===== config.mk =====
export PLATFORM = asap7
export DESIGN_NAME = vga_timing
export DESIGN_NICKNAME = d
export VERILOG_FILES = /design/src/rtl/vga_pkg.sv /design/src/rtl/pix_strobe.sv /design/src/rtl/vga_timing.sv
export SDC_FILE = /design/constraint.sdc
export NUM_CORES = 1
export LEC_CHECK = 0
export BUFFER_PORTS_ARGS = -buffer_cell BUFx2_ASAP7_75t_R
export CAP_MARGIN = 20
export CORE_ASPECT_RATIO = 0.5
export CORE_MARGIN = 1
export CORE_UTILIZATION = 62
export CORNER = TC
export CTS_BUF_LIST = BUFx4_ASAP7_75t_R
export CTS_CLUSTER_DIAMETER = 20
export DETAILED_ROUTE_END_ITERATION = 8
export GPL_TIMING_DRIVEN = 0
export PLACE_DENSITY_LB_ADDON = 0.3
export REMOVE_ABC_BUFFERS = 1
export SYNTH_ARGS = -nofsm -noshare
export SYNTH_HDL_FRONTEND = slang
export SYNTH_SLANG_ARGS = --single-unit

===== constraint.sdc =====
# times in ps, capacitances in fF
create_clock -name clk -period 940 [get_ports clk]
set_input_delay 141 -clock clk [delete_from_list [all_inputs] [get_ports clk]]
set_output_delay 141 -clock clk [all_outputs]
set_load 1 [all_outputs]

===== src/rtl/vga_pkg.sv =====
// Shared 640x480@60 VGA timing constants and coordinate window decode,
// importable by both the timing generator and the character renderer.
package vga_pkg;

  localparam int unsigned COORD_W = 10;
  localparam int unsigned FRAME_W = 16;

  localparam int unsigned H_ACTIVE_DEF = 640;
  localparam int unsigned H_FP_DEF     = 16;
  localparam int unsigned H_SYNC_DEF   = 96;
  localparam int unsigned H_BP_DEF     = 48;
  localparam int unsigned V_ACTIVE_DEF = 480;
  localparam int unsigned V_FP_DEF     = 10;
  localparam int unsigned V_SYNC_DEF   = 2;
  localparam int unsigned V_BP_DEF     = 33;
  localparam int unsigned CLK_DIV_DEF  = 4;

  localparam int unsigned H_TOTAL = H_ACTIVE_DEF + H_FP_DEF + H_SYNC_DEF + H_BP_DEF;
  localparam int unsigned V_TOTAL = V_ACTIVE_DEF + V_FP_DEF + V_SYNC_DEF + V_BP_DEF;

  typedef logic [COORD_W-1:0] coord_t;

  // True when lo <= v < hi, unsigned.
  function automatic logic in_window(input coord_t v, input coord_t lo, input coord_t hi);
    return (v >= lo) && (v < hi);
  endfunction

endpackage


===== src/rtl/pix_strobe.sv =====
// Clock divider producing a one-clk pixel strobe every CLK_DIV clk cycles.
module pix_strobe #(
  parameter int unsigned CLK_DIV = 4
) (
  input  logic clk,
  input  logic rst,
  output logic pix_stb
);

  localparam int unsigned DW = (CLK_DIV > 1) ? $clog2(CLK_DIV) : 1;
  localparam logic [DW-1:0] DIV_LAST = DW'(CLK_DIV - 1);

  logic [DW-1:0] div;
  logic [DW-1:0] div_nxt;

  always_comb begin
    div_nxt = div + DW'(1);
    if (div == DIV_LAST) div_nxt = '0;
  end

  // Strobe is registered alongside the divider so it is high exactly while div == DIV_LAST.
  always_ff @(posedge clk) begin
    if (rst) begin
      div     <= '0;
      pix_stb <= 1'b0;
    end else begin
      div     <= div_nxt;
      pix_stb <= (div_nxt == DIV_LAST);
    end
  end

endmodule


===== src/rtl/vga_timing.sv =====
// VGA raster timing: pixel/line counters, sync and display-enable decode,
// line/frame start pulses and a free-running frame counter.
module vga_timing
  import vga_pkg::*;
#(
  parameter int unsigned H_ACTIVE = H_ACTIVE_DEF,
  parameter int unsigned H_FP     = H_FP_DEF,
  parameter int unsigned H_SYNC   = H_SYNC_DEF,
  parameter int unsigned H_BP     = H_BP_DEF,
  parameter int unsigned V_ACTIVE = V_ACTIVE_DEF,
  parameter int unsigned V_FP     = V_FP_DEF,
  parameter int unsigned V_SYNC   = V_SYNC_DEF,
  parameter int unsigned V_BP     = V_BP_DEF,
  parameter int unsigned CLK_DIV  = CLK_DIV_DEF
) (
  input  logic               clk,
  input  logic               rst,
  output logic [COORD_W-1:0] sx,
  output logic [COORD_W-1:0] sy,
  output logic               hsync,
  output logic               vsync,
  output logic               de,
  output logic               pix_stb,
  output logic               line_start,
  output logic               frame_start,
  output logic [FRAME_W-1:0] frame_cnt
);

  localparam coord_t H_ACT    = COORD_W'(H_ACTIVE);
  localparam coord_t V_ACT    = COORD_W'(V_ACTIVE);
  localparam coord_t H_LAST   = COORD_W'(H_ACTIVE + H_FP + H_SYNC + H_BP - 1);
  localparam coord_t V_LAST   = COORD_W'(V_ACTIVE + V_FP + V_SYNC + V_BP - 1);
  localparam coord_t HS_BEGIN = COORD_W'(H_ACTIVE + H_FP);
  localparam coord_t HS_END   = COORD_W'(H_ACTIVE + H_FP + H_SYNC);
  localparam coord_t VS_BEGIN = COORD_W'(V_ACTIVE + V_FP);
  localparam coord_t VS_END   = COORD_W'(V_ACTIVE + V_FP + V_SYNC);

  coord_t             sx_nxt;
  coord_t             sy_nxt;
  logic [FRAME_W-1:0] frame_cnt_nxt;

  pix_strobe #(
    .CLK_DIV (CLK_DIV)
  ) u_pix_strobe (
    .clk     (clk),
    .rst     (rst),
    .pix_stb (pix_stb)
  );

  // Raster advance: one pixel per strobe, wrapping line and frame.
  always_comb begin
    sx_nxt        = sx;
    sy_nxt        = sy;
    frame_cnt_nxt = frame_cnt;
    if (pix_stb) begin
      if (sx == H_LAST) begin
        sx_nxt = '0;
        if (sy == V_LAST) begin
          sy_nxt        = '0;
          frame_cnt_nxt = frame_cnt + FRAME_W'(1);
        end else begin
          sy_nxt = sy + COORD_W'(1);
        end
      end else begin
        sx_nxt = sx + COORD_W'(1);
      end
    end
  end

  // Syncs and de decode the next coordinates so they line up with sx/sy.
  always_ff @(posedge clk) begin
    if (rst) begin
      sx        <= '0;
      sy        <= '0;
      frame_cnt <= '0;
      hsync     <= 1'b1;
      vsync     <= 1'b1;
      de        <= 1'b1;
    end else begin
      sx        <= sx_nxt;
      sy        <= sy_nxt;
      frame_cnt <= frame_cnt_nxt;
      hsync     <= !in_window(sx_nxt, HS_BEGIN, HS_END);
      vsync     <= !in_window(sy_nxt, VS_BEGIN, VS_END);
      de        <= (sx_nxt < H_ACT) && (sy_nxt < V_ACT);
    end
  end

  assign line_start  = pix_stb && (sx == '0);
  assign frame_start = pix_stb && (sx == '0) && (sy == '0);

endmodule

### After elaboration in Yosys (flattened, before gate mapping)

Cells that the tools add are included.

| storage, ports and cells | value |
|---|---|
| bits in registers | 42 |
| memories kept | 0 |
| latch bits | 0 |
| bits in writable memories | 0 |
| input port bits | 2 |
| bits in read-only memories | 0 |
| output and inout port bits | 42 |
| logic and storage cells | 38 |

| cells by class | value |
|---|---|
| magnitude comparators | 6 |
| add/sub/neg operators | 4 |
| shifts and indexed selects | 0 |
| eq/ne operators | 4 |
| reductions and logical operators | 10 |
| bitwise operators | 0 |
| multipliers | 0 |
| div/mod/pow operators | 0 |
| muxes and demuxes | 6 |

Operators with widths:

| operator | count |
|---|---|
| 2-to-1 mux 10 bit | 5 |
| adder 10 x 1 -> 10 bit, second input constant | 2 |
| == test 10 bit, second input constant | 2 |
| zero test 10 bit | 2 |
| < comparator 10 bit, second input constant | 2 |
| < comparator 10 x 9 -> 1 bit, second input constant | 2 |
| adder 16 x 1 -> 16 bit, second input constant | 1 |
| greater-or-equal comparator 10 bit, second input constant | 1 |
| greater-or-equal comparator 10 x 9 -> 1 bit, second input constant | 1 |
| logical AND 1 bit | 5 |
| == test 2 bit, second input constant | 2 |
| AND reduction 3 bit | 1 |
| adder 2 x 1 -> 2 bit, second input constant | 1 |
| zero test 1 bit | 2 |
| 2-to-1 mux 2 bit | 1 |

### Longest topological paths before layout

Gate-level depths: netlist (run 1).

| logic depth | value |
|---|---|
| depth in word-level cells | 7 |
| mapped depth | 8 |
| depth with buffers taken out | 5 |

### By module

From an unflattened synthesis (run 1), not the netlist that was laid out.

| second synthesis, totals | value |
|---|---|
| cells, all modules | 250 |
| area total of the unflattened synthesis | 31.187 sq um |

By module, submodules not included:

| module | cells each | sequential area each (sq um) | instances | area each (sq um) |
|---|---|---|---|---|
| vga_timing | 240 | 11.372 | 1 | 29.670 |
| pix_strobe | 10 | 0.875 | 1 | 1.516 |

### Worst setup path before layout (run 1)

Ideal clock, no wire load.

| timing path | value |
|---|---|
| kind | register to output |
| from | reg sx[6] |
| to | out frame_start |
| setup slack | 547.4 ps |
| data required time | 799.0 ps |
| arrival time | 251.6 ps |
| stages on the path, launching flop included | 8 |
| path buffers | 2 |
| cells stage by stage | DFFHQNx1 BUFx2 NAND3x1 BUFx2 INVx1 AND5x1 AND5x1 AND4x1 |

| on the way | value |
|---|---|
| longest elaborated chain between the ends | 3 |

RTL lines:

| what | RTL line | source |
|---|---|---|
| from (decl) | vga_timing.sv:18 | `output logic [COORD_W-1:0] sx,` |
| from (signal assigned) | vga_timing.sv:80 | `sx <= sx_nxt;` |
| zero test 10 bit | -- |  |
| logical AND 1 bit | -- |  |
| named net line_start | vga_timing.sv:24 | `output logic line_start,` |
| logical AND 1 bit | vga_timing.sv:90 | `assign frame_start = pix_stb && (sx == '0) && (sy == '0);` |
| to (decl) | vga_timing.sv:25 | `output logic frame_start,` |

The timed path passes the listed nets, and every way through them passes these cells.

### Worst setup path in the final report (run 1)

| timing path | value |
|---|---|
| from | reg sx[5] |
| to | out frame_start |

| on the way | value |
|---|---|
| longest elaborated chain between the ends | 3 |

RTL lines:

| what | RTL line |
|---|---|
| zero test 10 bit | vga_timing.sv:90 |
| logical AND 1 bit (2 in a row) | vga_timing.sv:90 |

No other way between the ends.

==> results of run 1 <==
## how the worst max path moves through the flow
stage / slack [ps] / cells past startpoint / end
floorplan: 551 / 5 / frame_start
global placement: 521 / 6 / frame_start
detailed placement: 517 / 6 / frame_start
CTS: 452 / 6 / frame_start
global route: 441 / 6 / frame_start
finish: 451 / 6 / frame_start
## per-stage QoR
stage	hold WS, ps	utilization, %
2_1_floorplan	61.2	-
3_3_place_gp	62.4	71.7
3_5_place_dp	65.9	71.7
4_1_cts	65.5	73.1
5_1_grt	67.1	73.1
6_report	64.8	73.1
## cells by family after synthesis
group	synth area share (%)
xor gates and xnor gates	6.42
DFF	37.2
and+or+nand+nor	36.6
buffers and inverters	10.2
AOI/OAI and AO/OA	9.56
## power breakdown
part	total (mW)	switching [mW]	internal [mW]	leakage [nW]
sequential	0.0535	0.000426	0.0530	9.18
clock	0.0297	0.0163	0.0134	0.836
combinational	0.00279	0.00153	0.00124	24.4
## worst reg2reg max path: cells and delay by family (launching register included)
kind / cells / stage delay, ps
AND/OR/NAND/NOR: 5 / 286
flip-flops: 1 / 78
## cell usage after synthesis
master / instances
AND2x2: 8
NAND2x1: 12
AO211x2: 1
BUFx2: 12
OR4x1: 14
NOR2x1: 10
OA22x2: 1
OA221x2: 1
XNOR2x1: 2
AOI221x1: 1
BUFx6f: 3
AND5x1: 4
AO221x1: 2
NAND3x1: 3
DFFHQNx1: 42
AND4x1: 4
OAI21x1: 9
XOR2x2: 2
AO21x1: 6
AO31x2: 1
XNOR2x2: 9
NOR3x1: 5
AND3x1: 24
OR3x1: 21
OR2x2: 10
OR5x1: 9
BUFx3: 1
INVx1: 45
OA211x2: 2
## metal layers
metal / global-route usage [%] / share of wire [%] / vias to the layer above / wire length (um)
M1: - / - / 959 / -
M2: 18.9 / 38 / 1242 / 227
M3: 17.4 / 48 / 154 / 285
M4: 3.70 / 11 / 31 / 66
M5: 2.64 / 3.3 / 0 / 20
M6: 0 / 0 / 0 / 0
M7: 0 / 0 / - / 0
## layout make-up
type	count	area (um^2)	area share (%)
multi-input combinational	161	17.3	47.6
sequential	42	12.2	33.6
timing repair buffer	43	3.13	8.60
inverter	45	1.97	5.40
tap	36	1.05	2.88
clock buffer	7	0.714	1.96
## registers in the layout, indices dropped and copies added (netlist names)
register              flops
frame_cnt                16
sx                       10
sy                       10
hsync                     1
de                        1
vsync                     1
u_pix_strobe.pix_stb      1
u_pix_strobe.div          2
==> flow_summary_export.csv, run 1 <==
group,metric,value,unit
routing,drt-total-wl,599,um
timing,worstMarginPinSlew,217,ps
synthesis,synth_cell_types,29,
routing,vias,2386,
synthesis,synth_top_area_share,37.2,%
die,core,49.9,um^2
clock_tree,cts_max_level,2,
synthesis,syn-cell-area,33.0,um^2
die,io-pin-count,44,
synthesis,yosysSeqAreaShare,37.2,%
synthesis,synth-seq-cells,42,
layout,finalNonFillerCells,334,
power_and_ir_drop,power_density,2360,nW/um^2
clock_tree,cts_buffer_depth,2,
setup_path,reg2reg_depth,5,
clock_tree,root_buffer,"BUFx4",
clock_tree,cts_hold_buf,0,
layout,final_area,36.5,um^2
routing,vias_per_cell,7.14,
global_routing,grt.overflow.total,0,
synthesis,yosysWarnings,1,
worst_hold_path,holdPathStages,2,
timing,fin_skew,3.62,ps
placement,post-dp-hpwl,445,um
timing,setup_violations,0,
timing,relSlewSlack,32.3,%
global_routing,grt_max_degree,33,
setup_path,cp-start-kind,"flip-flop",
placement,post_dp_cell_area,35.7,um^2
setup_path,crit_fanout,11,
placement,dp.cells,327,
routing,postRouteAntennaNets,0,
setup_path,crit_arrival,348,ps
timing,rsz0062_at_grt,"no",
timing,setup_slack,451,ps
placement,dp_slack,517,ps
setup_path,timing.rr.start,"sx[4]$_SDFF_PP0_",
clock_tree,clk_latency,56,ps
run,drv_cap,0,
setup_path,cp_cell_sequence,"NAND3x1 > INVx1 > AND5x1 > AND5x1 > AND4x1 > BUFx2",
routing,post_drt_wl_per_cell,1.79,um
die,rows,18,
global_routing,grt_pass1_wl,1000,um
layout,num_antenna_cells,0,
synthesis,synth.area.top_cells,"DFFHQNx1 37%, AND3x1 6.4%, INVx1 6.0%, OR3x1 5.6%, XNOR2x2 4.4%",
clock_tree,cts.sinks,42,
synthesis,syn_area_per_cell,0.125,um^2
worst_hold_path,hp-class,"reg2reg",
timing,finalSetupTns,0,ps
layout,area_growth,10.6,%
worst_hold_path,hp-start,"u_pix_strobe.div[1]$_SDFF_PP0_",
setup_path,crit_type,"reg2out",
setup_path,cp_top_family,"simple AND/OR/NAND/NOR gates",
setup_path,cp-end-kind,"output port",
timing,fmax,2040,MHz
clock_tree,numCtsBuffers,5,
power_and_ir_drop,p_total,0.0860,mW
setup_path,path_buf_inv,2,
clock_tree,cts_tree,"done",
global_routing,track_usage,8.73,%
clock_tree,cts-resized-gates,0,
die,die_area,88.1,um^2
setup_path,reg2reg_setup_slack,565,ps
die,initial_core_util,66.1,%
global_routing,grt_pass1_vias,2269,
synthesis,syn_inst,264,
timing,finalMaxSlewViolations,0,
setup_path,critical-path-top-cell-by-count,"AND5x1",
die,die_h,7.16,um
routing,firstDrtPassIters,4,
clock_tree,cts_setup_buffers,0,
timing,fin_crit,489,ps
timing,timing.final.hold_violations,0,
layout,final_common_cell,"INVx1",
power_and_ir_drop,total_leakage_power,34.4,nW
die,die_w,12.3,um
placement,port-buffer-count,43,
routing,drc,0,
clock_tree,clkTransAtPathRegs,23,ps
setup_path,timing.rr.end,"frame_cnt[9]$_SDFFE_PP0P_",
timing,min_period_over_period,52.1,%
layout,filler_cell_count,276,
outcome,status,"completed",
placement,place_congestion,0.533,
layout,drive_gt1_share,28.5,%
worst_hold_path,hold_path_end,"u_pix_strobe.pix_stb$_SDFF_PP0_",
layout,final_nets,300,
setup_path,crit_start,"sx[5]$_SDFF_PP0_",
setup_path,critPathRequiredTime,799,ps
setup_path,cp_slowest_cell,"DFFHQNx1",
power_and_ir_drop,ir_drop,1.40,mV
setup_path,critPathMaxStageDelay,80,ps
synthesis,yosysTopAreaCell,"DFFHQNx1",
layout,mostFrequentLayoutCells,"45 x INVx1, 43 x BUFx2, 42 x DFFHQNx1",
routing,initialDrtViolationCount,60,
Power figures use the tool's default switching activity.
==> inputs of run 2 (changes only) <==
- ABC_AREA: unset -> 1
- CORE_UTILIZATION: 62 -> 53
- clock period: 940 -> 440 ps (I/O delays scaled with it)
==> run 2 against run 1 <==
Against the previous run:
- clock skew fell by 0.11 ps
- flip-flop and latch count unchanged
- power up 120%
- clock-buffer cell count is 2 lower
- routed wire length shrank 1.2%
- clock power grew 120%
- design area up 12%
- first-iteration DRC count decreased by 48%
- hold slack got worse by 17 ps
- sequential power grew 110%
- non-clock buffer count unchanged
- highest routed layer unchanged
==> flow_summary_export.csv, run 2 <==
group,metric,value,unit
global_routing,grt_max_degree,30,
power_and_ir_drop,switchingPower,0.0467,mW
die,die_h,7.84,um
die,core,65.8,um^2
layout,num_antenna_cells,0,
routing,postRouteAntennaNets,0,
routing,vias_per_cell,6.26,
setup_path,crit_start,"u_pix_strobe.pix_stb$_SDFF_PP0_",
timing,setup_slack,61.7,ps
timing,fin_skew,3.50,ps
power_and_ir_drop,total_leakage_power,38.2,nW
clock_tree,cts_tree,"done",
layout,filler_cell_count,371,
global_routing,use_m3,13.5,%
synthesis,syn_area_per_cell,0.122,um^2
worst_hold_path,hp-start,"rst",
layout,final_common_cell,"INVx1",
power_and_ir_drop,switching_share,25.2,%
power_and_ir_drop,comb_power_share,3.1,%
setup_path,cp-start-kind,"flip-flop",
power_and_ir_drop,p_clk_share,35.4,%
routing,vias,2404,
power_and_ir_drop,power_density,4560,nW/um^2
routing,initialDrtViolationCount,31,
layout,regArea,12.2,um^2
clock_tree,cts_buffer_depth,2,
global_routing,grt.overflow.total,0,
clock_tree,clk_latency,58,ps
clock_tree,cts_setup_buffers,0,
setup_path,crit_type,"reg2out",
synthesis,yosysSeqAreaShare,33.9,%
power_and_ir_drop,p_int,0.139,mW
synthesis,syn_inst,297,
timing,fin_crit,378,ps
clock_tree,cts-resized-gates,0,
synthesis,synth_top_area_share,33.9,%
layout,mostFrequentLayoutCells,"51 x INVx1, 43 x BUFx2, 42 x DFFHQNx1",
timing,worstMarginPinSlew,237,ps
layout,reg_top3,"frame_cnt (16), sx (10), sy (10)",
routing,drc,0,
layout,drive_gt1_share,29.8,%
timing,finalSetupTns,0,ps
clock_tree,numCtsBuffers,5,
placement,port-buffer-count,43,
global_routing,grt_pass1_vias,2319,
synthesis,yosysWarnings,1,
global_routing,grt_pass1_wl,981,um
synthesis,yosysMostFrequentCell,"INVx1",
global_routing,top_usage_layer,"M2",
run,drv_cap,0,
synthesis,yosysTopAreaCell,"DFFHQNx1",
synthesis,synth.area.top_cells,"DFFHQNx1 34%, NOR2x1 9.9%, NAND2x1 7.8%, INVx1 6.2%, AND3x1 5.1%",
layout,postLayoutCoreUtil,61.8,%
clock_tree,cts_hold_buf,0,
clock_tree,cts.sinks,42,
die,initial_core_util,54.8,%
timing,setup_violations,0,
synthesis,synthFlopType,"DFFHQNx1",
timing,rsz0062_at_grt,"no",
power_and_ir_drop,p_seq_share,61.5,%
layout,regMostFlops,"frame_cnt",
routing,drt-total-wl,592,um
timing,fmax,2640,MHz
layout,largest_reg_flops,16,
worst_hold_path,hp-class,"in2reg",
synthesis,synth_cell_types,29,
placement,dp.cells,376,
setup_path,critPathRequiredTime,374,ps
placement,dp_slack,82.8,ps
synthesis,synth-async-reset-ratio,0,%
synthesis,syn-cell-area,36.1,um^2
timing,timing.final.hold_violations,0,
die,io-pin-count,44,
layout,multi_input_area,20.9,um^2
die,die_w,13.7,um
global_routing,grt_use_m4,2.50,%
die,rows,21,
layout,finalNonFillerCells,384,
global_routing,grtUsagem2,16.7,%
setup_path,crit_fanout,11,
synthesis,synth_common_cells,"51 x INVx1, 42 x DFFHQNx1, 41 x NOR2x1, 32 x NAND2x1, 21 x AND3x1",
timing,finalMaxSlewViolations,0,
global_routing,track_usage,7.14,%
clock_tree,cts_max_level,2,
placement,post-dp-hpwl,460,um
setup_path,timing.rr.start,"u_pix_strobe.pix_stb$_SDFF_PP0_",
routing,firstDrtPassIters,3,
outcome,status,"completed",
layout,area_growth,12.8,%
setup_path,cp-end-kind,"output port",
die,die_area,107,um^2
timing,relSlewSlack,25.8,%
synthesis,synth-seq-cells,42,
placement,place_congestion,0.509,
clock_tree,root_buffer,"BUFx4",
clock_tree,clkTransAtPathRegs,26,ps
timing,min_period_over_period,86.0,%
routing,post_drt_wl_per_cell,1.54,um
layout,final_nets,343,
power_and_ir_drop,ir_drop,2.20,mV
setup_path,crit_arrival,312,ps
==> run 2: layout make-up <==
type,count,area share (%)
clock buffers,5,1.25
clock inverters,3,0.609
inverters,55,6.09
multi-input cells,194,51.3
flip-flops and latches,42,30.1
well taps,42,3.01
repair buffers,43,7.70
==> run 2: per-layer routing <==
layer	up-vias	routed length (um)
M7	-	0
M6	0	0
M5	0	25
M4	36	34
M3	94	268
M2	1257	262
M1	1017	-
==> run 2: final timing paths <==
check	endpoint	slack [ps]	cells after the start
max	frame_start	62	4
min	sy[6]$_SDFF_PP0_	48	2
max reg2reg	frame_cnt[15]$_SDFFE_PP0P_	80	9
min reg2reg	u_pix_strobe.pix_stb$_SDFF_PP0_	62	2
==> run 2: kinds of logic (layout without fill, tap and decap cells) <==
| kind of cell | count (synthesis) | after routing | synth area share, % |
|---|---|---|---|
| simple gates | 146 | 146 | 42.4 |
| buf+inv | 61 | 106 | 8.28 |
| xor+xnor | 6 | 6 | 2.67 |
| flops | 42 | 42 | 33.9 |
| compound gates | 42 | 42 | 12.8 |
==> run 2: metrics by stage <==
step | area (um^2) | total power [mW] | hold WS [ps]
3_3_place_gp | 39.9 | 0.125 | 62.2
2_1_floorplan | 35.6 | 0.123 | 60.7
3_5_place_dp | 39.9 | 0.125 | 63.7
5_1_grt | 40.7 | 0.190 | 46.7
6_report | 40.7 | 0.185 | 47.8
4_1_cts | 40.7 | 0.186 | 45.9
==> run 2: critical path: stages (launching register included) <==
cell and delay, ps:
DFFHQNx1 96, INVx1 56, AND5x1 53, AND3x1 28
BUFx2 19
==> run 2: power groups by stage <==
stage | registers, mW | clock network (mW) | logic (mW)
global route | 0.114 | 0.0697 | 0.00617
floorplan | 0.119 | 0 | 0.00371
finish | 0.114 | 0.0656 | 0.00580
global placement | 0.119 | 0 | 0.00577
CTS | 0.114 | 0.0663 | 0.00585
detailed placement | 0.119 | 0 | 0.00584
==> inputs of run 3 (changes only) <==
- CORE_ASPECT_RATIO: 0.5 -> 0.6
- CORE_MARGIN: 1 -> 2
==> run 3 against run 2 <==
Against the previous run:
- maximum frequency increased by 0.21%
- clock-buffer cell count unchanged
- largest power group unchanged
- combinational power increased by 1%
- power decreased by 1.9%
- clock skew decreased by 0.46 ps
- flip-flop and latch count unchanged
- via count increased by 3.7%
==> flow_summary_export.csv, run 3 (synthesized netlist as in run 2, its figures left out) <==
group,metric,value,unit
die,rows,23,
clock_tree,cts_max_level,2,
clock_tree,cts.sinks,42,
outcome,status,"completed",
setup_path,timing.rr.start,"u_pix_strobe.pix_stb$_SDFF_PP0_",
placement,place_congestion,0.539,
timing,setup_violations,0,
routing,firstDrtPassIters,4,
setup_path,timing.rr.end,"frame_cnt[15]$_SDFFE_PP0P_",
layout,regMostFlops,"frame_cnt",
power_and_ir_drop,ir_drop,2.33,mV
timing,relSlewSlack,22.7,%
setup_path,crit_end,"frame_start",
timing,rsz0062_at_grt,"no",
routing,drc,0,
layout,filler_cell_count,379,
setup_path,path_buf_inv,2,
timing,hold_ws,48.2,ps
global_routing,grt_pass1_vias,2322,
routing,drt-m2-wl,284,um
setup_path,cp_top_family,"flip-flops",
placement,dp_slack,80.6,ps
placement,port-buffer-count,43,
setup_path,critPathMaxStageDelay,97,ps
layout,num_antenna_cells,0,
setup_path,reg2reg_setup_slack,80,ps
timing,finalSetupTns,0,ps
setup_path,path_depth,4,
layout,mostFrequentLayoutCells,"51 x INVx1, 43 x BUFx2, 42 x DFFHQNx1",
die,die_w,14.7,um
run,drv_cap,0,
die,die_h,10.4,um
layout,final_common_cell,"INVx1",
global_routing,grt_pass1_wl,1070,um
routing,drt-total-wl,654,um
clock_tree,cts_buffer_depth,2,
die,core,65.7,um^2
timing,fmax,2650,MHz
layout,drive_gt1_share,29.8,%
setup_path,critPathRequiredTime,374,ps
setup_path,cp-end-kind,"output port",
clock_tree,root_buffer,"BUFx4",
setup_path,crit_type,"reg2out",
setup_path,cp_slowest_cell,"DFFHQNx1",
power_and_ir_drop,power_density,4460,nW/um^2
timing,finalMaxSlewViolations,0,
setup_path,crit_arrival,312,ps
timing,fin_crit,378,ps
setup_path,cp-start-kind,"flip-flop",
routing,route.m3.wl,289,um
global_routing,track_usage,5.36,%
layout,largest_reg_flops,16,
global_routing,grt_max_degree,30,
timing,setup_slack,62.5,ps
setup_path,reg2reg_depth,9,
layout,reg_top3,"frame_cnt (16), sx (10), sy (10)",
clock_tree,numCtsBuffers,5,
power_and_ir_drop,total_leakage_power,38.1,nW
die,initial_core_util,54.9,%
routing,vias,2494,
routing,postRouteAntennaNets,0,
setup_path,crit_fanout,11,
die,io-pin-count,44,
clock_tree,cts_tree,"done",
routing,initialDrtViolationCount,26,
setup_path,cp_cell_sequence,"INVx1 > AND5x1 > AND3x1 > BUFx2",
clock_tree,cts_hold_buf,0,
timing,worstMarginPinSlew,248,ps
timing,timing.final.hold_violations,0,
clock_tree,cts-resized-gates,0,
placement,post-dp-hpwl,516,um
timing,min_period_over_period,85.8,%
layout,final_nets,343,
layout,area_growth,13.0,%
setup_path,crit_start,"u_pix_strobe.pix_stb$_SDFF_PP0_",
worst_hold_path,hp-class,"in2reg",
routing,post_drt_wl_per_cell,1.69,um
global_routing,grt.overflow.total,0,
routing,m4WireLength,64,um
clock_tree,clkTransAtPathRegs,26,ps
die,die_area,152,um^2
routing,vias_per_cell,6.43,
timing,fin_skew,3.04,ps
clock_tree,clk_latency,57,ps
clock_tree,cts_setup_buffers,0,
==> run 3: per-layer routing <==
layer	vias to the layer above	track usage (%)	share of wire, %
M1	1019	-	-
M3	126	9.52	44
M7	-	0	0
M6	0	0	0
M4	31	2.59	9.8
M2	1318	12.8	43
M5	0	1.27	2.3
==> run 3: through the flow <==
step | power, mW | area, um^2 | std cells | utilization [%]
3_5_place_dp | 0.125 | 40.1 | 380 | 61.0
4_1_cts | 0.183 | 40.8 | 388 | 62.0
3_3_place_gp | 0.125 | 40.1 | 380 | 61.0
2_1_floorplan | 0.123 | 35.6 | 291 | -
5_1_grt | 0.187 | 40.8 | 388 | 62.0
6_report | 0.182 | 40.8 | 388 | 62.0
==> run 3: area by class of cell <==
type / count / area [um^2] / area share, %
clock buffer: 5 / 0.510 / 1.25
clock inverter: 3 / 0.204 / 0.501
inverter: 55 / 2.48 / 6.08
multi-input combinational: 194 / 20.9 / 51.2
sequential: 42 / 12.2 / 30.0
tap: 46 / 1.34 / 3.29
timing repair buffer: 43 / 3.13 / 7.69
==> run 3: worst min path at each step <==
stage | start | end | slack, ps | depth (start not counted)
detailed placement | u_pix_strobe.div[1]$_SDFF_PP0_ | u_pix_strobe.pix_stb$_SDFF_PP0_ | 64 | 2
global route | rst | frame_cnt[12]$_SDFFE_PP0P_ | 49 | 2
floorplan | rst | frame_cnt[12]$_SDFFE_PP0P_ | 61 | 1
finish | rst | frame_cnt[12]$_SDFFE_PP0P_ | 48 | 2
CTS | rst | frame_cnt[12]$_SDFFE_PP0P_ | 48 | 2
global placement | u_pix_strobe.div[1]$_SDFF_PP0_ | u_pix_strobe.pix_stb$_SDFF_PP0_ | 63 | 2
==> run 3: power breakdown <==
part,total [mW],switching [mW],internal (mW)
clock network,0.0620,0.0391,0.0229
logic,0.00586,0.00396,0.00187
registers,0.114,0.00106,0.113
total,0.182,0.0441,0.138
